This design was run with a modified .lib file in place of the original IHP SG13G2 PDK's. Gate delays, capacitances and power were changed (see the excerpt below), so these are not the results of the original IHP SG13G2. The PDK's .lef, .gds and wire RC files are unchanged.

--- src/rtl/uart_loader.sv ---
// uart_loader: serial program loader feeding the core's instruction/data BRAM.
// It receives 8N1 bytes on rxd. The first 4 bytes are a little-endian word
// count N. The N little-endian 32-bit words that follow are written to BRAM
// from word address 0 upward, and done is raised when the last word is in.
// Optional feature: define UART_LOADER_ACK_EN to send a single 0xAA acknowledge
// byte on txd when the load completes. When it is undefined, txd is tied high.
module uart_loader #(
    parameter int CLK_PER_HALF_BIT = 434,
    parameter int ADDR_W           = 20
) (
    input  logic              clk,
    input  logic              rstn,
    input  logic              rxd,
    output logic              txd,
    output logic              mem_we,
    output logic [ADDR_W-1:0] mem_addr,
    output logic [31:0]       mem_wdata,
    output logic              busy,
    output logic              done,
    output logic              frame_err
);

    localparam int FULL_BIT = 2 * CLK_PER_HALF_BIT;
    localparam int CNT_W    = $clog2(FULL_BIT);
    localparam logic [CNT_W-1:0] HALF_LAST = CNT_W'(CLK_PER_HALF_BIT - 1);
    localparam logic [CNT_W-1:0] FULL_LAST = CNT_W'(FULL_BIT - 1);

    typedef enum logic [1:0] {RX_IDLE, RX_START, RX_DATA, RX_STOP} rx_state_e;
    typedef enum logic [1:0] {LD_LEN, LD_DATA, LD_DONE} ld_state_e;

    // Synchronizer and receiver state
    logic             rxd_s1_q, rxd_s2_q, rxd_prev_q;
    rx_state_e        rx_state_q, rx_state_d;
    logic [CNT_W-1:0] rx_cnt_q, rx_cnt_d;
    logic [2:0]       rx_bit_q, rx_bit_d;
    logic [7:0]       rx_shift_q, rx_shift_d;
    logic             byte_vld_q, byte_vld_d;
    logic             start_acc;
    logic             stop_bad;

    // Loader state
    ld_state_e        ld_state_q, ld_state_d;
    logic [1:0]       byte_idx_q, byte_idx_d;
    logic [31:0]      len_q, len_d;
    logic [23:0]      word_q, word_d;
    logic [31:0]      word_cnt_q, word_cnt_d;
    logic             mem_we_q, mem_we_d;
    logic [ADDR_W-1:0] mem_addr_q, mem_addr_d;
    logic [31:0]      mem_wdata_q, mem_wdata_d;
    logic             busy_q, busy_d;
    logic             done_q, done_d;
    logic             frame_err_q, frame_err_d;
    logic [31:0]      len_full;

    // Receiver next-state: start-bit glitch check, mid-bit sampling, stop check
    always_comb begin
        // NOTE: every output gets a default first so no path leaves a latch.
        rx_state_d = rx_state_q;
        rx_cnt_d   = rx_cnt_q;
        rx_bit_d   = rx_bit_q;
        rx_shift_d = rx_shift_q;
        byte_vld_d = 1'b0;
        start_acc  = 1'b0;
        stop_bad   = 1'b0;
        case (rx_state_q)
            RX_IDLE: begin
                if (rxd_prev_q && !rxd_s2_q) begin
                    rx_state_d = RX_START;
                    rx_cnt_d   = '0;
                end
            end
            RX_START: begin
                if (rx_cnt_q == HALF_LAST) begin
                    rx_cnt_d = '0;
                    if (rxd_s2_q) begin
                        rx_state_d = RX_IDLE;
                    end else begin
                        rx_state_d = RX_DATA;
                        rx_bit_d   = '0;
                        start_acc  = 1'b1;
                    end
                end else begin
                    rx_cnt_d = rx_cnt_q + 1'b1;
                end
            end
            RX_DATA: begin
                if (rx_cnt_q == FULL_LAST) begin
                    rx_cnt_d   = '0;
                    rx_shift_d = {rxd_s2_q, rx_shift_q[7:1]};
                    rx_bit_d   = rx_bit_q + 1'b1;
                    if (rx_bit_q == 3'd7) begin
                        rx_state_d = RX_STOP;
                    end
                end else begin
                    rx_cnt_d = rx_cnt_q + 1'b1;
                end
            end
            RX_STOP: begin
                if (rx_cnt_q == FULL_LAST) begin
                    rx_cnt_d   = '0;
                    rx_state_d = RX_IDLE;
                    if (rxd_s2_q) begin
                        byte_vld_d = 1'b1;
                    end else begin
                        stop_bad = 1'b1;
                    end
                end else begin
                    rx_cnt_d = rx_cnt_q + 1'b1;
                end
            end
            default: rx_state_d = RX_IDLE;
        endcase
    end

    // The length value as it stands once the current byte is merged in
    always_comb begin
        len_full = len_q;
        len_full[{byte_idx_q, 3'b000} +: 8] = rx_shift_q;
    end

    // Loader next-state: length field, word assembly, BRAM write, completion
    always_comb begin
        ld_state_d  = ld_state_q;
        byte_idx_d  = byte_idx_q;
        len_d       = len_q;
        word_d      = word_q;
        word_cnt_d  = word_cnt_q;
        mem_we_d    = 1'b0;
        mem_addr_d  = mem_addr_q;
        mem_wdata_d = mem_wdata_q;
        busy_d      = busy_q;
        done_d      = done_q;
        frame_err_d = frame_err_q;

        if (ld_state_q != LD_DONE) begin
            if (start_acc) busy_d = 1'b1;
            if (stop_bad) frame_err_d = 1'b1;
        end

        case (ld_state_q)
            LD_LEN: begin
                if (byte_vld_q) begin
                    len_d      = len_full;
                    byte_idx_d = byte_idx_q + 1'b1;
                    if (byte_idx_q == 2'd3) begin
                        if (len_full == 32'd0) begin
                            ld_state_d = LD_DONE;
                            done_d     = 1'b1;
                            busy_d     = 1'b0;
                        end else begin
                            ld_state_d = LD_DATA;
                        end
                    end
                end
            end
            LD_DATA: begin
                // The counter has already been bumped by the write in flight.
                if (mem_we_q && (word_cnt_q == len_q)) begin
                    ld_state_d = LD_DONE;
                    done_d     = 1'b1;
                    busy_d     = 1'b0;
                end else if (byte_vld_q) begin
                    byte_idx_d = byte_idx_q + 1'b1;
                    if (byte_idx_q == 2'd3) begin
                        mem_we_d    = 1'b1;
                        mem_addr_d  = word_cnt_q[ADDR_W-1:0];
                        mem_wdata_d = {rx_shift_q, word_q};
                        word_cnt_d  = word_cnt_q + 32'd1;
                    end else begin
                        word_d[{byte_idx_q, 3'b000} +: 8] = rx_shift_q;
                    end
                end
            end
            default: ;
        endcase
    end

    // State registers for the synchronizer, receiver and loader
    always_ff @(posedge clk or negedge rstn) begin
        if (!rstn) begin
            rxd_s1_q    <= 1'b1;
            rxd_s2_q    <= 1'b1;
            rxd_prev_q  <= 1'b1;
            rx_state_q  <= RX_IDLE;
            rx_cnt_q    <= '0;
            rx_bit_q    <= '0;
            rx_shift_q  <= '0;
            byte_vld_q  <= 1'b0;
            ld_state_q  <= LD_LEN;
            byte_idx_q  <= '0;
            len_q       <= '0;
            word_q      <= '0;
            word_cnt_q  <= '0;
            mem_we_q    <= 1'b0;
            mem_addr_q  <= '0;
            mem_wdata_q <= '0;
            busy_q      <= 1'b0;
            done_q      <= 1'b0;
            frame_err_q <= 1'b0;
        end else begin
            // NOTE: non-blocking so every flop samples pre-edge values.
            rxd_s1_q    <= rxd;
            rxd_s2_q    <= rxd_s1_q;
            rxd_prev_q  <= rxd_s2_q;
            rx_state_q  <= rx_state_d;
            rx_cnt_q    <= rx_cnt_d;
            rx_bit_q    <= rx_bit_d;
            rx_shift_q  <= rx_shift_d;
            byte_vld_q  <= byte_vld_d;
            ld_state_q  <= ld_state_d;
            byte_idx_q  <= byte_idx_d;
            len_q       <= len_d;
            word_q      <= word_d;
            word_cnt_q  <= word_cnt_d;
            mem_we_q    <= mem_we_d;
            mem_addr_q  <= mem_addr_d;
            mem_wdata_q <= mem_wdata_d;
            busy_q      <= busy_d;
            done_q      <= done_d;
            frame_err_q <= frame_err_d;
        end
    end

    assign mem_we    = mem_we_q;
    assign mem_addr  = mem_addr_q;
    assign mem_wdata = mem_wdata_q;
    assign busy      = busy_q;
    assign done      = done_q;
    assign frame_err = frame_err_q;

`ifdef UART_LOADER_ACK_EN
    // Frame sent LSB first: start 0, data 0xAA, stop 1
    localparam logic [9:0] ACK_FRAME = {1'b1, 8'hAA, 1'b0};

    logic             tx_busy_q, tx_busy_d;
    logic [CNT_W-1:0] tx_cnt_q, tx_cnt_d;
    logic [3:0]       tx_bit_q, tx_bit_d;
    logic             txd_q, txd_d;

    // Acknowledge transmitter: launched once, on the transition into LD_DONE
    always_comb begin
        tx_busy_d = tx_busy_q;
        tx_cnt_d  = tx_cnt_q;
        tx_bit_d  = tx_bit_q;
        txd_d     = txd_q;
        if (ld_state_q != LD_DONE && ld_state_d == LD_DONE) begin
            tx_busy_d = 1'b1;
            tx_cnt_d  = '0;
            tx_bit_d  = '0;
            txd_d     = ACK_FRAME[0];
        end else if (tx_busy_q) begin
            if (tx_cnt_q == FULL_LAST) begin
                tx_cnt_d = '0;
                if (tx_bit_q == 4'd9) begin
                    tx_busy_d = 1'b0;
                    txd_d     = 1'b1;
                end else begin
                    tx_bit_d = tx_bit_q + 1'b1;
                    txd_d    = ACK_FRAME[tx_bit_q + 4'd1];
                end
            end else begin
                tx_cnt_d = tx_cnt_q + 1'b1;
            end
        end
    end

    // Transmitter registers; txd idles high
    always_ff @(posedge clk or negedge rstn) begin
        if (!rstn) begin
            tx_busy_q <= 1'b0;
            tx_cnt_q  <= '0;
            tx_bit_q  <= '0;
            txd_q     <= 1'b1;
        end else begin
            tx_busy_q <= tx_busy_d;
            tx_cnt_q  <= tx_cnt_d;
            tx_bit_q  <= tx_bit_d;
            txd_q     <= txd_d;
        end
    end

    assign txd = txd_q;
`else
    assign txd = 1'b1;
`endif

endmodule

--- config.mk ---
export PLATFORM = ihp-sg13g2
export DESIGN_NAME = uart_loader
export DESIGN_NICKNAME = d
export VERILOG_FILES = /design/src/rtl/uart_loader.sv
export SDC_FILE = /design/constraint.sdc
export NUM_CORES = 1
export LEC_CHECK = 0
export BUFFER_PORTS_ARGS = -buffer_cell sg13g2_buf_2
export CAP_MARGIN = 5
export CORE_MARGIN = 25
export CORE_UTILIZATION = 54
export CTS_CLUSTER_SIZE = 6
export DETAILED_ROUTE_END_ITERATION = 10
export LIB_FILES = /design/modified/sg13g2_stdcell_typ_1p20V_25C.lib
export PLACE_DENSITY = 0.87
export SLEW_MARGIN = 20
export SYNTH_ARGS = -nofsm -noshare
export SYNTH_HDL_FRONTEND = slang
export SYNTH_SLANG_ARGS = --single-unit
--- constraint.sdc ---
create_clock -name clk -period 2.1 [get_ports clk]
set_input_delay 0.21 -clock clk [delete_from_list [all_inputs] [get_ports clk]]
set_output_delay 0.21 -clock clk [all_outputs]
set_load 0.05 [all_outputs]
--- ihp-sg13g2_excerpts/config.mk ---
# Excerpt of ihp-sg13g2/config.mk
# A value set with ?= is a default, which the design's own settings replace.
export DONT_USE_CELLS += \
sg13g2_lgcp_1 \
sg13g2_sighold \
sg13g2_slgcp_1 \
sg13g2_dfrbp_2
export MIN_ROUTING_LAYER    ?= Metal2
export MAX_ROUTING_LAYER    ?= Metal5
--- ihp-sg13g2_excerpts/tech.lef ---
# Excerpt of ihp-sg13g2/lef/sg13g2_tech.lef
LAYER Metal2
  TYPE ROUTING ;
  DIRECTION VERTICAL ;
  PITCH 0.48 ;
  WIDTH 0.20 ;
END Metal2
LAYER Metal3
  TYPE ROUTING ;
  DIRECTION HORIZONTAL ;
  PITCH 0.42 ;
  WIDTH 0.20 ;
END Metal3
LAYER Metal4
  TYPE ROUTING ;
  DIRECTION VERTICAL ;
  PITCH 0.48 ;
  WIDTH 0.20 ;
END Metal4
LAYER Metal5
  TYPE ROUTING ;
  DIRECTION HORIZONTAL ;
  PITCH 0.42 ;
  WIDTH 0.20 ;
END Metal5
# Excerpt of ihp-sg13g2/lef/sg13g2_stdcell.lef
SITE CoreSite
  CLASS CORE ;
  SIZE 0.48 BY 3.78 ;
END CoreSite
--- ihp-sg13g2_excerpts/setRC.tcl ---
# Excerpt of ihp-sg13g2/setRC.tcl
# kohm/um and pF/um, for estimates until the routed wires are extracted.
set_layer_rc -layer Metal2 -resistance 2.53519E-03 -capacitance 1.69121E-04
set_layer_rc -layer Metal3 -resistance 1.54329E-03 -capacitance 1.82832E-04
set_layer_rc -layer Metal4 -resistance 6.31424E-04 -capacitance 1.66454E-04
set_layer_rc -layer Metal5 -resistance 6.84051E-04 -capacitance 8.57431E-05
set_wire_rc -signal -resistance 2.07259E-03 -capacitance 1.73072E-04
set_wire_rc -clock -resistance 2.48603E-03 -capacitance 1.44812E-04
--- ihp-sg13g2_excerpts/modified/cells.lib ---
/* modified .lib: these are not the original PDK's values */
/* An excerpt, not the whole library; the values are the modified ones that the flow read. It holds,
   for a selection of cell families, the type with the most total area after synthesis (run 1). It
   also covers part of the worst setup path after layout (run 1). Delay tables are given for some
   arcs of that path, cut to the rows and columns near its slews and loads. Where several tables fit
   an arc's edges, the slowest sets its delay; tables that set no delay on this path are left out.
   Further tables are examples, with their first few index points only. Everything else is left out.
   */
/* /design/modified/sg13g2_stdcell_typ_1p20V_25C.lib (modified) */
library (sg13g2_stdcell_typ_1p20V_25C) {
  delay_model : table_lookup;
  capacitive_load_unit (1,pf);
  leakage_power_unit : "1pW";
  time_unit : "1ns";
  voltage_unit : "1V";
  nom_voltage : 1.2;
  power_lut_template (POWER_7x7ds1) {
    variable_1 : input_transition_time;
    variable_2 : total_output_net_capacitance;
  }
  lu_table_template (TIMING_DELAY_7x7ds1) {
    variable_1 : input_net_transition;
    variable_2 : total_output_net_capacitance;
  }
  power_lut_template (passive_POWER_7x1ds1) {
    variable_1 : input_transition_time;
  }
  cell (sg13g2_a21o_1) {
    area : 12.7008;
    cell_leakage_power : 129.803;
    pin (X) {
      direction : "output";
      function : "((A1*A2)+B1)";
      max_capacitance : 0.3;
      timing () {
        related_pin : "A1";
        timing_sense : positive_unate;
        timing_type : combinational;
        cell_rise (TIMING_DELAY_7x7ds1) {
          index_1 ("0.0186, 0.0966, 0.174");
          index_2 ("0.001, 0.0234");
          values ( \
            "0.10823, 0.202956", \
            "0.156302, 0.251195", \
            "0.19037, 0.286768" \
          );
        }
      }
    }
    pin (A1) {
      direction : "input";
      capacitance : 0.00244582;
      rise_capacitance : 0.00243898;
      fall_capacitance : 0.00245267;
    }
    pin (A2) {
      direction : "input";
      capacitance : 0.00252661;
      rise_capacitance : 0.00256625;
      fall_capacitance : 0.00248695;
    }
    pin (B1) {
      direction : "input";
      capacitance : 0.00236847;
      rise_capacitance : 0.00242636;
      fall_capacitance : 0.00231058;
    }
  }
  cell (sg13g2_and2_1) {
    area : 9.072;
    cell_leakage_power : 89.4465;
    pin (X) {
      direction : "output";
      function : "(A*B)";
      max_capacitance : 0.3;
    }
    pin (A) {
      direction : "input";
      capacitance : 0.00277139;
      rise_capacitance : 0.00277336;
      fall_capacitance : 0.00276941;
    }
    pin (B) {
      direction : "input";
      capacitance : 0.00276437;
      rise_capacitance : 0.00282256;
      fall_capacitance : 0.00270619;
    }
  }
  cell (sg13g2_and4_1) {
    area : 14.5152;
    pin (X) {
      direction : "output";
      function : "(A*B*C*D)";
      max_capacitance : 0.3;
      timing () {
        related_pin : "D";
        timing_sense : positive_unate;
        timing_type : combinational;
        cell_rise (TIMING_DELAY_7x7ds1) {
          index_1 ("0.0966, 0.174");
          index_2 ("0.001, 0.0234");
          values ( \
            "0.194438, 0.290984", \
            "0.218251, 0.31601" \
          );
        }
      }
    }
    pin (A) {
      direction : "input";
      capacitance : 0.00258305;
      rise_capacitance : 0.00256848;
      fall_capacitance : 0.00259762;
    }
    pin (B) {
      direction : "input";
      capacitance : 0.00272041;
      rise_capacitance : 0.00275798;
      fall_capacitance : 0.00268283;
    }
    pin (C) {
      direction : "input";
      capacitance : 0.0027154;
      rise_capacitance : 0.00276312;
      fall_capacitance : 0.00266768;
    }
    pin (D) {
      direction : "input";
      capacitance : 0.00272407;
      rise_capacitance : 0.00278208;
      fall_capacitance : 0.00266605;
    }
  }
  cell (sg13g2_buf_1) {
    area : 7.2576;
    cell_leakage_power : 67.2934;
    pin (X) {
      direction : "output";
      function : "A";
      max_capacitance : 0.3;
      timing () {
        related_pin : "A";
        timing_sense : positive_unate;
        timing_type : combinational;
        cell_rise (TIMING_DELAY_7x7ds1) {
          index_1 ("0.0186, 0.0966, 0.174, 0.3294");
          index_2 ("0.001, 0.0234");
          values ( \
            "0.0422458, 0.0980178", \
            "0.0705282, 0.126844", \
            "0.0882198, 0.145162", \
            "0.112972, 0.172298" \
          );
        }
        cell_fall (TIMING_DELAY_7x7ds1) {
          index_1 ("0.0186, 0.0966, 0.174");
          index_2 ("0.001, 0.0234");
          values ( \
            "0.0447936, 0.0917073", \
            "0.0726591, 0.120816", \
            "0.0896079, 0.138944" \
          );
        }
      }
    }
    pin (A) {
      direction : "input";
      capacitance : 0.00271607;
      rise_capacitance : 0.00275128;
      fall_capacitance : 0.00268086;
    }
  }
  cell (sg13g2_dfrbpq_1) {
    area : 48.9888;
    cell_leakage_power : 301.204;
    pin (Q) {
      direction : "output";
      function : "IQ";
      max_capacitance : 0.3;
    }
    pin (CLK) {
      direction : "input";
      capacitance : 0.00299125;
      rise_capacitance : 0.0032069;
      fall_capacitance : 0.00273967;
      internal_power () {
        rise_power (passive_POWER_7x1ds1) {
          index_1 ("0.0186, 0.0966");
          values ( \
            "0.0102735, 0.00991427" \
          );
        }
      }
    }
    pin (D) {
      direction : "input";
      capacitance : 0.00153319;
      rise_capacitance : 0.00152229;
      fall_capacitance : 0.0015441;
    }
    pin (RESET_B) {
      direction : "input";
      capacitance : 0.00549359;
      rise_capacitance : 0.00550432;
      fall_capacitance : 0.00548465;
    }
    ff (IQ,IQN) {
      clear : "RESET_B'";
      clocked_on : "CLK";
      next_state : "D";
    }
  }
  cell (sg13g2_dfrbpq_2) {
    area : 50.8032;
    pin (Q) {
      direction : "output";
      function : "IQ";
      max_capacitance : 0.6;
      timing () {
        related_pin : "CLK";
        timing_sense : non_unate;
        timing_type : rising_edge;
        cell_rise (TIMING_DELAY_7x7ds1) {
          index_1 ("0.0186, 0.0966");
          index_2 ("0.001, 0.0468");
          values ( \
            "0.1993, 0.284702", \
            "0.243983, 0.329374" \
          );
        }
      }
    }
    pin (CLK) {
      direction : "input";
      capacitance : 0.00300138;
      rise_capacitance : 0.0032174;
      fall_capacitance : 0.00274937;
    }
    pin (D) {
      direction : "input";
      capacitance : 0.00153714;
      rise_capacitance : 0.0015264;
      fall_capacitance : 0.0015479;
    }
    pin (RESET_B) {
      direction : "input";
      capacitance : 0.00554118;
      rise_capacitance : 0.00555237;
      fall_capacitance : 0.00553186;
    }
    ff (IQ,IQN) {
      clear : "RESET_B'";
      clocked_on : "CLK";
      next_state : "D";
    }
  }
  cell (sg13g2_inv_1) {
    area : 5.4432;
    cell_leakage_power : 53.5527;
    pin (Y) {
      direction : "output";
      function : "!(A)";
      max_capacitance : 0.3;
      timing () {
        related_pin : "A";
        timing_sense : negative_unate;
        timing_type : combinational;
        cell_rise (TIMING_DELAY_7x7ds1) {
          index_1 ("0.0186, 0.0966, 0.174");
          index_2 ("0.001, 0.0234, 0.039");
          values ( \
            "0.0180969, 0.0747093, 0.112761", \
            "0.0350534, 0.112094, 0.151661", \
            "0.0435242, 0.141706, 0.185889" \
          );
        }
      }
    }
    pin (A) {
      direction : "input";
      capacitance : 0.00220794;
      rise_capacitance : 0.00224778;
      fall_capacitance : 0.0021681;
    }
  }
  cell (sg13g2_mux2_1) {
    area : 18.144;
    cell_leakage_power : 216.778;
    pin (X) {
      direction : "output";
      function : "(!S*A0)+(S*A1)";
      max_capacitance : 0.3;
      timing () {
        related_pin : "A0";
        timing_sense : positive_unate;
        timing_type : combinational;
        cell_rise (TIMING_DELAY_7x7ds1) {
          index_1 ("0.0186, 0.0966, 0.174");
          index_2 ("0.001, 0.0234");
          values ( \
            "0.0699862, 0.132546", \
            "0.101446, 0.1643", \
            "0.122854, 0.1865" \
          );
        }
      }
      internal_power () {
        related_pin : "S";
        rise_power (POWER_7x7ds1) {
          index_1 ("0.0186, 0.0966, 0.174");
          index_2 ("0.001, 0.0234, 0.039");
          values ( \
            "0.00916754, 0.00955194, 0.00957972", \
            "0.00907528, 0.0094402, 0.00949918", \
            "0.00904377, 0.00933718, 0.00939939" \
          );
        }
      }
    }
    pin (A0) {
      direction : "input";
      capacitance : 0.00244688;
      rise_capacitance : 0.00248425;
      fall_capacitance : 0.00240951;
    }
    pin (A1) {
      direction : "input";
      capacitance : 0.00253846;
      rise_capacitance : 0.00257567;
      fall_capacitance : 0.00250124;
    }
    pin (S) {
      direction : "input";
      capacitance : 0.00444427;
      rise_capacitance : 0.004485;
      fall_capacitance : 0.00440355;
    }
  }
  cell (sg13g2_nand2_2) {
    area : 10.8864;
    pin (Y) {
      direction : "output";
      function : "!(A*B)";
      max_capacitance : 0.6;
      timing () {
        related_pin : "B";
        timing_sense : negative_unate;
        timing_type : combinational;
        cell_fall (TIMING_DELAY_7x7ds1) {
          index_1 ("0.0186, 0.0966");
          index_2 ("0.001, 0.0468, 0.078");
          values ( \
            "0.0550053, 0.218423, 0.32747", \
            "0.094063, 0.279051, 0.389272" \
          );
        }
      }
    }
    pin (A) {
      direction : "input";
      capacitance : 0.00592712;
      rise_capacitance : 0.00602527;
      fall_capacitance : 0.00582897;
    }
    pin (B) {
      direction : "input";
      capacitance : 0.00605592;
      rise_capacitance : 0.00630945;
      fall_capacitance : 0.00580239;
    }
  }
  cell (sg13g2_nand2b_1) {
    area : 9.072;
    cell_leakage_power : 72.0261;
    pin (Y) {
      direction : "output";
      function : "!(!A_N*B)";
      max_capacitance : 0.3;
    }
    pin (A_N) {
      direction : "input";
      capacitance : 0.00237671;
      rise_capacitance : 0.00240843;
      fall_capacitance : 0.002345;
    }
    pin (B) {
      direction : "input";
      capacitance : 0.00320689;
      rise_capacitance : 0.00333233;
      fall_capacitance : 0.00308146;
    }
  }
  cell (sg13g2_nor3_1) {
    area : 9.072;
    cell_leakage_power : 84.6248;
    pin (Y) {
      direction : "output";
      function : "!(A+B+C)";
      max_capacitance : 0.3;
    }
    pin (A) {
      direction : "input";
      capacitance : 0.002469;
      rise_capacitance : 0.00243551;
      fall_capacitance : 0.00250249;
    }
    pin (B) {
      direction : "input";
      capacitance : 0.00247825;
      rise_capacitance : 0.00247037;
      fall_capacitance : 0.00248614;
    }
    pin (C) {
      direction : "input";
      capacitance : 0.00237698;
      rise_capacitance : 0.00244047;
      fall_capacitance : 0.0023135;
    }
  }
  cell (sg13g2_nor4_2) {
    area : 21.7728;
    pin (Y) {
      direction : "output";
      function : "!(A+B+C+D)";
      max_capacitance : 0.6;
      timing () {
        related_pin : "D";
        timing_sense : negative_unate;
        timing_type : combinational;
        cell_rise (TIMING_DELAY_7x7ds1) {
          index_1 ("0.0966, 0.174, 0.3294");
          index_2 ("0.001, 0.0468");
          values ( \
            "0.137594, 0.581194", \
            "0.166012, 0.624609", \
            "0.20576, 0.71612" \
          );
        }
      }
    }
    pin (A) {
      direction : "input";
      capacitance : 0.00472228;
      rise_capacitance : 0.00466773;
      fall_capacitance : 0.00477683;
    }
    pin (B) {
      direction : "input";
      capacitance : 0.00468807;
      rise_capacitance : 0.00467384;
      fall_capacitance : 0.00470229;
    }
    pin (C) {
      direction : "input";
      capacitance : 0.00465109;
      rise_capacitance : 0.00467412;
      fall_capacitance : 0.00462806;
    }
    pin (D) {
      direction : "input";
      capacitance : 0.00453786;
      rise_capacitance : 0.00468932;
      fall_capacitance : 0.00438639;
    }
  }
  cell (sg13g2_o21ai_1) {
    area : 9.072;
    cell_leakage_power : 125.374;
    pin (Y) {
      direction : "output";
      function : "!((A1+A2)*B1)";
      max_capacitance : 0.3;
      timing () {
        related_pin : "A1";
        timing_sense : negative_unate;
        timing_type : combinational;
        cell_rise (TIMING_DELAY_7x7ds1) {
          index_1 ("0.0186, 0.0966");
          index_2 ("0.001, 0.0234, 0.039");
          values ( \
            "0.070852, 0.237045, 0.350843", \
            "0.101069, 0.271394, 0.385492" \
          );
        }
      }
    }
    pin (A1) {
      direction : "input";
      capacitance : 0.00367499;
      rise_capacitance : 0.00377596;
      fall_capacitance : 0.00357402;
    }
    pin (A2) {
      direction : "input";
      capacitance : 0.00364125;
      rise_capacitance : 0.00384502;
      fall_capacitance : 0.00343749;
    }
    pin (B1) {
      direction : "input";
      capacitance : 0.0034985;
      rise_capacitance : 0.00359659;
      fall_capacitance : 0.00340041;
    }
  }
  cell (sg13g2_or2_1) {
    area : 9.072;
    cell_leakage_power : 135.576;
    pin (X) {
      direction : "output";
      function : "(A+B)";
      max_capacitance : 0.3;
      timing () {
        related_pin : "A";
        timing_sense : positive_unate;
        timing_type : combinational;
        cell_rise (TIMING_DELAY_7x7ds1) {
          index_1 ("0.0186, 0.0966, 0.174");
          index_2 ("0.001, 0.0234");
          values ( \
            "0.072713, 0.15782", \
            "0.120654, 0.206436", \
            "0.151571, 0.238475" \
          );
        }
      }
    }
    pin (A) {
      direction : "input";
      capacitance : 0.00229594;
      rise_capacitance : 0.00228715;
      fall_capacitance : 0.00230472;
    }
    pin (B) {
      direction : "input";
      capacitance : 0.00213632;
      rise_capacitance : 0.00218453;
      fall_capacitance : 0.0020881;
    }
  }
  cell (sg13g2_tiehi) {
    area : 7.2576;
    cell_leakage_power : 38.3236;
    pin (L_HI) {
      direction : "output";
      function : "1";
    }
  }
  cell (sg13g2_xnor2_1) {
    area : 14.5152;
    cell_leakage_power : 200.61;
    pin (Y) {
      direction : "output";
      function : "!(A^B)";
      max_capacitance : 0.3;
      internal_power () {
        related_pin : "B";
        rise_power (POWER_7x7ds1) {
          index_1 ("0.0186, 0.0966, 0.174");
          index_2 ("0.001, 0.0234, 0.039");
          values ( \
            "0.00922741, 0.00918906, 0.00897971", \
            "0.00883627, 0.00901914, 0.0089747", \
            "0.00884274, 0.00903531, 0.00897152" \
          );
        }
      }
    }
    pin (A) {
      direction : "input";
      capacitance : 0.00607153;
      rise_capacitance : 0.00610738;
      fall_capacitance : 0.00603569;
    }
    pin (B) {
      direction : "input";
      capacitance : 0.00549537;
      rise_capacitance : 0.00551838;
      fall_capacitance : 0.00547237;
    }
  }
  cell (sg13g2_xor2_1) {
    area : 14.5152;
    pin (X) {
      direction : "output";
      function : "(A^B)";
      max_capacitance : 0.3;
      timing () {
        related_pin : "A";
        timing_sense : positive_unate;
        timing_type : combinational;
        when : "!B";
        cell_rise (TIMING_DELAY_7x7ds1) {
          index_1 ("0.174, 0.3294, 0.6408");
          index_2 ("0.001, 0.0234");
          values ( \
            "0.173696, 0.345939", \
            "0.221434, 0.392731", \
            "0.289662, 0.463186" \
          );
        }
      }
    }
    pin (A) {
      direction : "input";
      capacitance : 0.00620489;
      rise_capacitance : 0.00627874;
      fall_capacitance : 0.00613103;
    }
    pin (B) {
      direction : "input";
      capacitance : 0.00554646;
      rise_capacitance : 0.00563411;
      fall_capacitance : 0.00545881;
    }
  }
}
(results with the modified .lib)
### Use of the excerpt's cells after synthesis (run 1)

Instances and area
* dfrbpq_1: number 175, total area 8573.0 sq um
* mux2_1: number 114, total area 2068.4 sq um
* xnor2_1: number 35, total area 508.0 sq um
* nand2b_1: number 40, total area 362.9 sq um
* xor2_1: number 21, total area 304.8 sq um
* nor3_1: number 33, total area 299.4 sq um
* buf_1: number 35, total area 254.0 sq um
* o21ai_1: number 21, total area 190.5 sq um
* inv_1: number 22, total area 119.8 sq um
* and2_1: number 9, total area 81.6 sq um
* a21o_1: number 6, total area 76.2 sq um
* or2_1: number 6, total area 54.4 sq um
* and4_1: number 3, total area 43.5 sq um
* nor4_2: number 1, total area 21.8 sq um
* nand2_2: number 1, total area 10.9 sq um
* tiehi: number 1, total area 7.3 sq um
* types not in the excerpt (18): number 177, total area 1667.2 sq um
* all cells: number 700, total area 14643.8 sq um

### Worst setup path after layout (run 1), arc by arc

Extracted parasitics: loads include the wires, and delays are computed at the effective capacitance, not at the whole load.

* path type: register to register
* launch clock arrival: 0.3351 ns

Arc by arc
* dfrbpq_2: pins CLK->Q, transitions rise->rise, input wire delay 0.0000 ns, input slew 0.0238 ns, fanout 3, load capacitance 0.0149 pF, cell delay 0.2280 ns, output arrival 0.5632 ns
* buf_1: pins A->X, transitions rise->rise, input wire delay 0.0002 ns, input slew 0.0516 ns, fanout 2, load capacitance 0.0176 pF, cell delay 0.0955 ns, output arrival 0.6588 ns
* nand3_1: pins A->Y, transitions rise->fall, input wire delay 0.0002 ns, input slew 0.0676 ns, fanout 1, load capacitance 0.0068 pF, cell delay 0.1587 ns, output arrival 0.8178 ns
* buf_2: pins A->X, transitions fall->fall, input wire delay 0.0001 ns, input slew 0.1369 ns, fanout 2, load capacitance 0.0113 pF, cell delay 0.1054 ns, output arrival 0.9233 ns
* buf_1: pins A->X, transitions fall->fall, input wire delay 0.0001 ns, input slew 0.0285 ns, fanout 1, load capacitance 0.0135 pF, cell delay 0.0744 ns, output arrival 0.9978 ns
* nor3_2: pins A->Y, transitions fall->rise, input wire delay 0.0004 ns, input slew 0.0428 ns, fanout 2, load capacitance 0.0148 pF, cell delay 0.2218 ns, output arrival 1.2200 ns
* buf_1: pins A->X, transitions rise->rise, input wire delay 0.0002 ns, input slew 0.2007 ns, fanout 1, load capacitance 0.0058 pF, cell delay 0.1049 ns, output arrival 1.3251 ns
* buf_1: pins A->X, transitions rise->rise, input wire delay 0.0001 ns, input slew 0.0334 ns, fanout 2, load capacitance 0.0125 pF, cell delay 0.0763 ns, output arrival 1.4015 ns
* and2_1: pins B->X, transitions rise->rise, input wire delay 0.0002 ns, input slew 0.0505 ns, fanout 3, load capacitance 0.0183 pF, cell delay 0.1585 ns, output arrival 1.5602 ns
* and4_1: pins D->X, transitions rise->rise, input wire delay 0.0001 ns, input slew 0.0994 ns, fanout 2, load capacitance 0.0109 pF, cell delay 0.2381 ns, output arrival 1.7984 ns
* nand2_2: pins B->Y, transitions rise->fall, input wire delay 0.0001 ns, input slew 0.0804 ns, fanout 2, load capacitance 0.0231 pF, cell delay 0.1728 ns, output arrival 1.9713 ns
* nor4_2: pins D->Y, transitions fall->rise, input wire delay 0.0006 ns, input slew 0.1470 ns, fanout 1, load capacitance 0.0150 pF, cell delay 0.2941 ns, output arrival 2.2660 ns
* xor2_1: pins A->X, transitions rise->rise, input wire delay 0.0003 ns, input slew 0.3015 ns, fanout 1, load capacitance 0.0039 pF, cell delay 0.2350 ns, output arrival 2.5013 ns

* arrival: 2.5014 ns
* data required time: 2.2679 ns
* path slack: -0.2334 ns

(results with the modified .lib)
==> results of run 1 <==
## power by group
part	internal (mW)	switching (mW)
Combinational	0.0785	0.190
Clock	2.33	1.24
Sequential	4.26	0.0351
## layer usage
metal | track usage [%] | vias up
Metal1 | - | 3184
Metal2 | 23.70 | 3239
Metal3 | 13.31 | 493
Metal4 | 1.692 | 14
Metal5 | 0 | -
## repair_timing
action                                  CTS  global route
endpoints found under the setup margin  109           115
resized for setup                        19            95
hold buffers                              1             0
hold endpoints to repair                  1             0
pin swaps                                24            48
setup buffers                            45            33
## cell usage in the layout, fill, tap and decap left out, types with 5 or more instances in the layout
cell type  count
nor2_2         6
xnor2_1       35
nor4_1         9
nand2b_1      36
nor4_2        12
a22oi_1        5
buf_8         46
a21oi_1        7
dfrbpq_1     160
nor2b_1        6
nand2_1       29
nor2_1        25
buf_1        160
buf_16        24
xor2_1        21
nand3_1       20
o21ai_1       21
and2_1         9
buf_2        104
dfrbpq_2      15
nand2_2       12
mux2_1       114
a21o_1         6
nand4_1       29
nor3_1        23
inv_1         22
or2_1          6
nor3_2        13
## state kept, by name, summed over array words and instances, names as in the netlist, 3 cells and up
name,count
len_q,32
mem_addr,20
mem_wdata,32
rx_bit_q,3
rx_cnt_q,10
rx_shift_q,8
word_cnt_q,32
word_q,24
## final cells by class
| cell class | count | share of cell area, % |
|---|---|---|
| Clock buffer | 64 | 8.643 |
| Inverter | 22 | 0.6310 |
| Multi-Input combinational cell | 464 | 31.23 |
| Sequential cell | 175 | 45.32 |
| Tie cell | 1 | 0.03824 |
| Timing Repair Buffer | 273 | 14.14 |
## kinds of logic after synthesis
family                    share of synthesized area, %
AOI/OAI and AO/OA                                2.923
DFF                                              58.54
muxes                                            14.12
and+or+nand+nor                                  15.93
buffers and inverters                            2.875
xor gates and xnor gates                         5.551
other                                          0.04956
## worst paths after layout
path,from,end,slack (ps),depth (start not counted)
max,word_cnt_q[3],word_cnt_q[15],-230,12
min,rstn,rx_bit_q[0],140,1
max reg2reg,word_cnt_q[3],word_cnt_q[15],-230,12
min reg2reg,rxd_s1_q,rxd_s2_q,250,0
max in group asynchronous,rstn,word_q[4],1340,4
min in group clk,rxd_s1_q,rxd_s2_q,250,0
## critical path, stage by stage, from the launching register on
cell and delay [ps]:
dfrbpq_2 230, buf_1 100, nand3_1 160, buf_2 110
buf_1 70, nor3_2 220, buf_1 100, buf_1 80
and2_1 160, and4_1 240, nand2_2 170, nor4_2 290
xor2_1 240
## through the flow
stage | setup slack [ps] | setup TNS, ps
final | -233.4 | -9312
after global routing | -310.5 | -15060
after CTS | 3.662 | 0
after detailed placement | -189.8 | -10230
after global placement | -178.5 | -4821
after floorplan | 5.977 | 0
==> results.json, run 1 <==
{
  "cts_tree": "done",
  "dr.pass1.iters": 5,
  "hold_slack_ps": 137.6,
  "diodes": 0,
  "dp_hpwl_mm": 20.71,
  "first_iter_violations": 685,
  "vias_per_cell": 6.937,
  "finalHoldViolCount": 0,
  "max-slew-margin-rel_pct": 82.08,
  "groute.usage.overall_pct": 9.351,
  "timing.final.ws_setup_ps": -233.4,
  "max_freq_mhz": 428.6,
  "final_nets": 989,
  "seq_area_frac_synth_pct": 58.54,
  "gp_congestion": 0.5281,
  "worst-setup-path-type": "flip-flop to flip-flop",
  "p_leak_nw": 444.9,
  "yosys.area.top_type": "dfrbpq_1",
  "synth.top_cells.by_count": "175 x dfrbpq_1, 114 x mux2_1, 40 x nand2_1, 40 x nand2b_1",
  "synth_nets": 703,
  "yosys_warnings": 1,
  "start_kind": "flip-flop",
  "num_rows": 43,
  "drive_gt1_share_pct": 24.12,
  "seq_area_um2": 8600,
  "ant_nets": 0,
  "netlist_area_um2": 14640,
  "synth_seq_cells": 175,
  "area.growth.synth_to_final_pct": 29.59,
  "die_y_um": 214.7,
  "ctsHtreeMaxLevel": 5,
  "final.setup_skew_ps": 27.25,
  "rsz0062_at_grt": "yes",
  "multi_input_area_um2": 5926,
  "ys_types": 34,
  "fin_cells": 999,
  "worst_ep_arrival_time_ps": 2500,
  "path_clk_slew_ps": 20,
  "antenna_found_initial": 0,
  "synthFlopType": "dfrbpq_1",
  "vias": 6930,
  "period_minus_slack_ps": 2333,
  "drcViolationCount": 0,
  "finalWirelength_mm": 34.91,
  "metal2Wirelength_mm": 17.47,
  "required_ps": 2270,
  "portBuffers": 58,
  "ir_worst_vdd_mv": 6.351,
  "maxCapViolations": 0,
  "placed_cell_area_um2": 16050,
  "grt_pass1_wl_mm": 48.77,
  "wl_metal3_mm": 13.41,
  "violations": "fanout limit, setup timing",
  "final_area_um2": 18980,
  "cts_buffers": 49,
  "cts.sinks": 175,
  "io_pins": 60,
  "grt_overflow": 0,
  "setup_viol": 109,
  "grt_max_degree": 17,
  "synth.most_common_cell": "dfrbpq_1",
  "crit_path_max_fanout": 3,
  "start_util_pct": 54.88,
  "avgSynthCellArea_um2": 20.92,
  "metal4WireLength_mm": 3.941,
  "routedWlPerCell_um": 34.95,
  "fill_cells": 969,
  "p_per_area_nw_per_um2": 428.7,
  "synthTopCellsByArea": "dfrbpq_1 59%, mux2_1 14%, xnor2_1 3.5%",
  "netlist_instances": 700,
  "dr.max_layer_used": "Metal5",
  "drv_fanout": 1,
  "insertion_delay_ps": 350,
  "nWellTaps": 0,
  "die_w_um": 214.7,
  "cts.path.max_buffers": 3,
  "status": "complete, but fails checks",
  "fin_crit_sh_pct": 111.1,
  "yosysTopAreaCellShare_pct": 58.54,
  "placedCellCount": 864,
  "core_um2": 26680,
  "clockRootBuffer": "buf_8",
  "endpoint_kind": "flip-flop",
  "slew_viol_final": 0,
  "die_area_um2": 46090,
  "worst_pin_slew_ps": 449.3,
  "final_util_pct": 71.12,
  "min_path_type": "input port to async pin",
  "p_total_mw": 8.136,
  "grt_pass1_vias": 6722
}
(Power assumes the default switching activity.)
==> inputs of run 2 (changes only) <==
ABC_AREA = 1   (was unset)
(results with the modified .lib)
==> results.json, run 2 <==
{
  "grt_overflow": 0,
  "grt_pass1_wl_mm": 51.60,
  "endpoint_kind": "flip-flop",
  "io_pins": 60,
  "power.internal_mw": 6.667,
  "yosys_warnings": 1,
  "dr.pass1.iters": 5,
  "core_um2": 26680,
  "ant_nets": 0,
  "p_switching_mw": 1.531,
  "synth.most_common_cell": "dfrbpq_1",
  "status": "complete, but fails checks",
  "drcViolationCount": 0,
  "p_total_mw": 8.199,
  "antenna_found_initial": 0,
  "p_per_area_nw_per_um2": 422.8,
  "ir_worst_vdd_mv": 7.700,
  "rsz0062_at_grt": "yes",
  "min_path_type": "flip-flop to flip-flop",
  "cts.sinks": 175,
  "fill_cells": 913,
  "synthMuxAreaShare_pct": 3.590,
  "die_w_um": 214.8,
  "avgSynthCellArea_um2": 16.94,
  "fin_crit_sh_pct": 120.3,
  "netlist_area_um2": 14660,
  "groute.usage.overall_pct": 9.732,
  "ctsHtreeMaxLevel": 5,
  "slew_viol_final": 0,
  "drive_gt1_share_pct": 25.80,
  "path_clk_slew_ps": 20,
  "crit_path_max_fanout": 3,
  "die_area_um2": 46120,
  "timing.final.ws_setup_ps": -426.4,
  "dp_slack_ps": -264.8,
  "finalHoldViolCount": 0,
  "finalWirelength_mm": 42.44,
  "synthTopCellsByArea": "dfrbpq_1 58%, o21ai_1 8.4%, nand2_1 8.0%",
  "nWellTaps": 0,
  "required_ps": 2270,
  "insertion_delay_ps": 340,
  "portBuffers": 58,
  "die_y_um": 214.8,
  "maxCapViolations": 0,
  "synth_compound_area_share_pct": 10.36,
  "worst-setup-path-type": "flip-flop to flip-flop",
  "first_iter_violations": 983,
  "start_kind": "flip-flop",
  "cts_tree": "done",
  "pwr-share-seq_pct": 52.4,
  "period_minus_slack_ps": 2526,
  "synth_nets": 868,
  "seq_area_frac_synth_pct": 58.49,
  "final_cell_mix": "163 x dfrbpq_1, 161 x buf_1, 136 x o21ai_1",
  "yosys.area_share.simple_pct": 18.27,
  "final.setup_skew_ps": 19.12,
  "placedCellCount": 1080,
  "worst_ep_arrival_time_ps": 2690,
  "drv_fanout": 1,
  "synthFlopType": "dfrbpq_1",
  "final_common_cell": "dfrbpq_1",
  "cts_buffers": 49,
  "fin_cells": 1186,
  "num_rows": 43,
  "synth_comb_area_leader": "simple AND/OR/NAND/NOR gates",
  "synth_xor_xnor_area_share_pct": 4.259,
  "yosysTopAreaCellShare_pct": 58.49,
  "worst_pin_slew_ps": 436.2,
  "synth_seq_cells": 175,
  "max_freq_mhz": 395.8,
  "ys_types": 29,
  "vias": 8470,
  "dp_hpwl_mm": 22.02,
  "violations": "fanout limit, setup timing",
  "grt_max_degree": 17,
  "cts.path.max_buffers": 3,
  "yosys.area.top_type": "dfrbpq_1",
  "clkPwrFrac_pct": 44.4,
  "start_util_pct": 54.93,
  "routedWlPerCell_um": 35.79,
  "gp_congestion": 0.5166,
  "area.growth.synth_to_final_pct": 32.30,
  "p_leak_nw": 438.6,
  "vias_per_cell": 7.142,
  "grt_pass1_vias": 7349,
  "power_frac_comb_pct": 3.2,
  "setup_viol": 114,
  "p_sw_share_pct": 18.67,
  "synth.top_cells.by_count": "175 x dfrbpq_1, 161 x nand2_1, 136 x o21ai_1",
  "clockRootBuffer": "buf_8",
  "diodes": 0,
  "max-slew-margin-rel_pct": 82.60,
  "final_nets": 1176,
  "netlist_instances": 865
}
==> run 2: critical path: stages, from the launching register on <==
cell      delay (ps)
dfrbpq_2         220
buf_2             80
inv_1             70
nand2_2          120
buf_1             80
o21ai_1           70
nor2_2           100
nand3_1          130
nor2_1           100
nand2_1          100
o21ai_1          110
nor2b_1          140
buf_2            130
buf_8             80
buf_8             60
nand3_1          190
buf_2            130
nor3_2           180
a21oi_2          150
nor2_2           120
==> run 2: final cells by class <==
type                            count  area [um2]  area share, %
Sequential cell                   175        8595          44.32
Multi-Input combinational cell    566        5746          29.63
Timing Repair Buffer              290        2854          14.72
Clock buffer                       64        1640          8.459
Inverter                           90       547.9          2.826
Tie cell                            1       7.258        0.03743
==> run 2: power by group through the flow <==
| stage | logic (mW) | clock network (mW) | registers [mW] |
|---|---|---|---|
| after global placement | 0.241 | 0 | 4.32 |
| after CTS | 0.255 | 3.56 | 4.30 |
| after detailed placement | 0.251 | 0 | 4.33 |
| after global routing | 0.289 | 3.75 | 4.30 |
| after floorplan | 0.152 | 0 | 4.32 |
| final | 0.262 | 3.64 | 4.29 |
==> run 2: worst paths after layout <==
kind                                     start        endpoint  slack [ps]  depth (start not counted)
max in group asynchronous                 rstn       len_q[14]        1230                          4
worst max-delay path            word_cnt_q[17]  word_cnt_q[15]        -430                         19
worst max register to register  word_cnt_q[17]  word_cnt_q[15]        -430                         19
worst min-delay path                  rxd_s1_q        rxd_s2_q         240                          0
min in group asynchronous                 rstn     rx_cnt_q[2]         250                          2
worst min register to register        rxd_s1_q        rxd_s2_q         240                          0
==> run 2: kinds of logic after synthesis <==
family,count (synthesis)
simple gates,330
flops,175
compound gates,164
buf+inv,123
xor+xnor,43
mux,29
other cells,1
==> run 2: routing by layer <==
| layer | vias up | track usage, % | wire length [um] |
|---|---|---|---|
| Metal5 | - | 0 | 234 |
| Metal1 | 3621 | - | - |
| Metal2 | 3991 | 25.57 | 19750 |
| Metal3 | 824 | 13.51 | 15690 |
| Metal4 | 34 | 1.317 | 6777 |
==> run 2: timing repair <==
action                     CTS  global route
gates resized for setup     49           139
hold buffers                 1             0
setup endpoints to repair   86           117
hold endpoints to repair     1             0
setup buffers               20            24
pin swaps                   26            38
==> run 2: through the flow <==
stage / hold slack [ps] / util [%] / setup TNS [ps] / instance area (um2)
floorplan: 220.1 / - / -2004 / 14670
global placement: 222.5 / 61.62 / -271.9 / 16440
detailed placement: 231.8 / 61.62 / -1273 / 16440
CTS: 239.5 / 69.14 / -300.6 / 18450
global route: 239.4 / 72.67 / -25160 / 19390
finish: 240.0 / 72.67 / -14550 / 19390
==> inputs of run 3 (changes only) <==
BUFFER_PORTS_ARGS = unset   (was -buffer_cell sg13g2_buf_2)
CORE_UTILIZATION = 23   (was 54)
DONT_BUFFER_PORTS = 1   (was unset)
PLACE_DENSITY = 0.46   (was 0.87)
clock period = 3.2 ns   (was 2.1 ns; I/O delays follow)
(results with the modified .lib)
==> results.json, run 3 (synthesis gave the netlist of run 2 again) <==
{
  "status": "complete, but fails checks",
  "violations": "fanout limit",
  "antenna_found_initial": 0,
  "first_iter_violations": 274,
  "path_clk_slew_ps": 20,
  "grt_pass1_vias": 6306,
  "required_ps": 3360,
  "grt_pass1_wl_mm": 46.35,
  "final_cell_mix": "175 x dfrbpq_1, 161 x nand2_1, 136 x o21ai_1",
  "hold_buffers": 0,
  "endpoint_kind": "flip-flop",
  "p_per_area_nw_per_um2": 321.4,
  "dr.pass1.iters": 4,
  "ctsHtreeMaxLevel": 5,
  "num_rows": 66,
  "drcViolationCount": 0,
  "clockRootBuffer": "buf_8",
  "worst_pin_slew_ps": 540.2,
  "crit_path_max_fanout": 8,
  "setup_viol": 0,
  "post_cts_resized": 0,
  "grt_overflow": 0,
  "core_um2": 62750,
  "final_common_cell": "dfrbpq_1",
  "worst-setup-path-type": "flip-flop to flip-flop",
  "drv_fanout": 1,
  "post-cts-setup-buffer-count": 0,
  "gp_congestion": 0.4761,
  "ir_worst_vdd_mv": 3.137,
  "worst_ep_arrival_time_ps": 2990,
  "start_util_pct": 23.36,
  "diodes": 0,
  "cts_buffers": 49,
  "min_path_type": "input port to flip-flop",
  "drive_gt1_share_pct": 7.505,
  "dp_hpwl_mm": 22.44,
  "final_util_pct": 26.17,
  "groute.usage.overall_pct": 4.450,
  "final_area_um2": 16420,
  "max_freq_mhz": 352.8,
  "portBuffers": 0,
  "final_nets": 936,
  "rsz0062_at_grt": "no",
  "io_pins": 60,
  "cts.path.max_buffers": 3,
  "p_leak_nw": 1968,
  "final.setup_skew_ps": 9.983,
  "vias": 6004,
  "fin_crit_sh_pct": 88.58,
  "slew_viol_final": 0,
  "placed_cell_area_um2": 14780,
  "fin_tns_setup_ps": 0,
  "area.growth.synth_to_final_pct": 12.04,
  "routedWlPerCell_um": 32.61,
  "die_y_um": 302.4,
  "ant_nets": 0,
  "cts_tree": "done",
  "max-slew-margin-rel_pct": 78.45,
  "maxCapViolations": 0,
  "finalWirelength_mm": 30.85,
  "cts.sinks": 175,
  "die_area_um2": 91470,
  "insertion_delay_ps": 340,
  "grt_max_degree": 176,
  "period_minus_slack_ps": 2835,
  "vias_per_cell": 6.347,
  "nWellTaps": 0,
  "finalHoldViolCount": 0,
  "start_kind": "flip-flop",
  "die_w_um": 302.4
}
==> run 3: cell count changes in the layout (fill, tap and decap cells not counted), sizes merged <==
cell	previous run	this run
buf	353	114
dlygate4sd3	1	0
==> run 3: worst paths after layout <==
path	start	end	slack, ps	cells past startpoint
max	mem_we	mem_addr[17]	370	14
min	rxd	rxd_s1_q	40	1
max reg2reg	mem_we	mem_addr[17]	370	14
min reg2reg	rxd_s1_q	rxd_s2_q	230	0
max in group asynchronous	rstn	mem_addr[10]	2740	0
min in group asynchronous	rstn	rxd_s1_q	160	0
==> run 3: stage by stage <==
stage	cells	worst slack (ps)	hold WS, ps	power, mW
4_1_cts	946	330.4	21.50	5.312
3_5_place_dp	882	355.9	220.8	2.969
3_3_place_gp	882	362.3	222.3	2.968
6_report	946	365.3	39.36	5.278
5_1_grt	946	30.51	16.82	5.433
2_1_floorplan	865	761.4	220.1	2.935
==> run 3: worst max-delay path, cell delays in order, from the launching register on <==
cell and delay (ps):
dfrbpq_1 430, inv_1 90, a21oi_1 110, nand2_1 120
nor2_1 130, nand2_1 120, nor2_1 120, nand2_1 130
o21ai_1 250, nor2b_1 290, inv_1 220, buf_1 180
buf_1 190, nand2_1 180, o21ai_1 100
==> run 3: cell type report <==
type | count | area, um2
inverters | 90 | 489.9
flip-flops and latches | 175 | 8573
repair buffers | 50 | 364.7
tie cells | 1 | 7.258
clock buffers | 64 | 1640
multi-input cells | 566 | 5347
fillers | 4258 | 46330
==> run 3: power by group <==
part           total, mW  switching, mW  internal, mW
logic              0.130         0.0918        0.0385
clock network       2.33          0.802          1.53
registers           2.82         0.0170          2.80
==> run 3: layer usage <==
| layer | share of wire (%) | up-vias | wire (um) | global-route usage (%) |
|---|---|---|---|---|
| Metal5 | 0 | - | 0 | 0 |
| Metal3 | 48 | 51 | 14920 | 7.870 |
| Metal2 | 50 | 2813 | 15540 | 10.12 |
| Metal1 | - | 3140 | - | - |
| Metal4 | 1.3 | 0 | 398 | 0 |
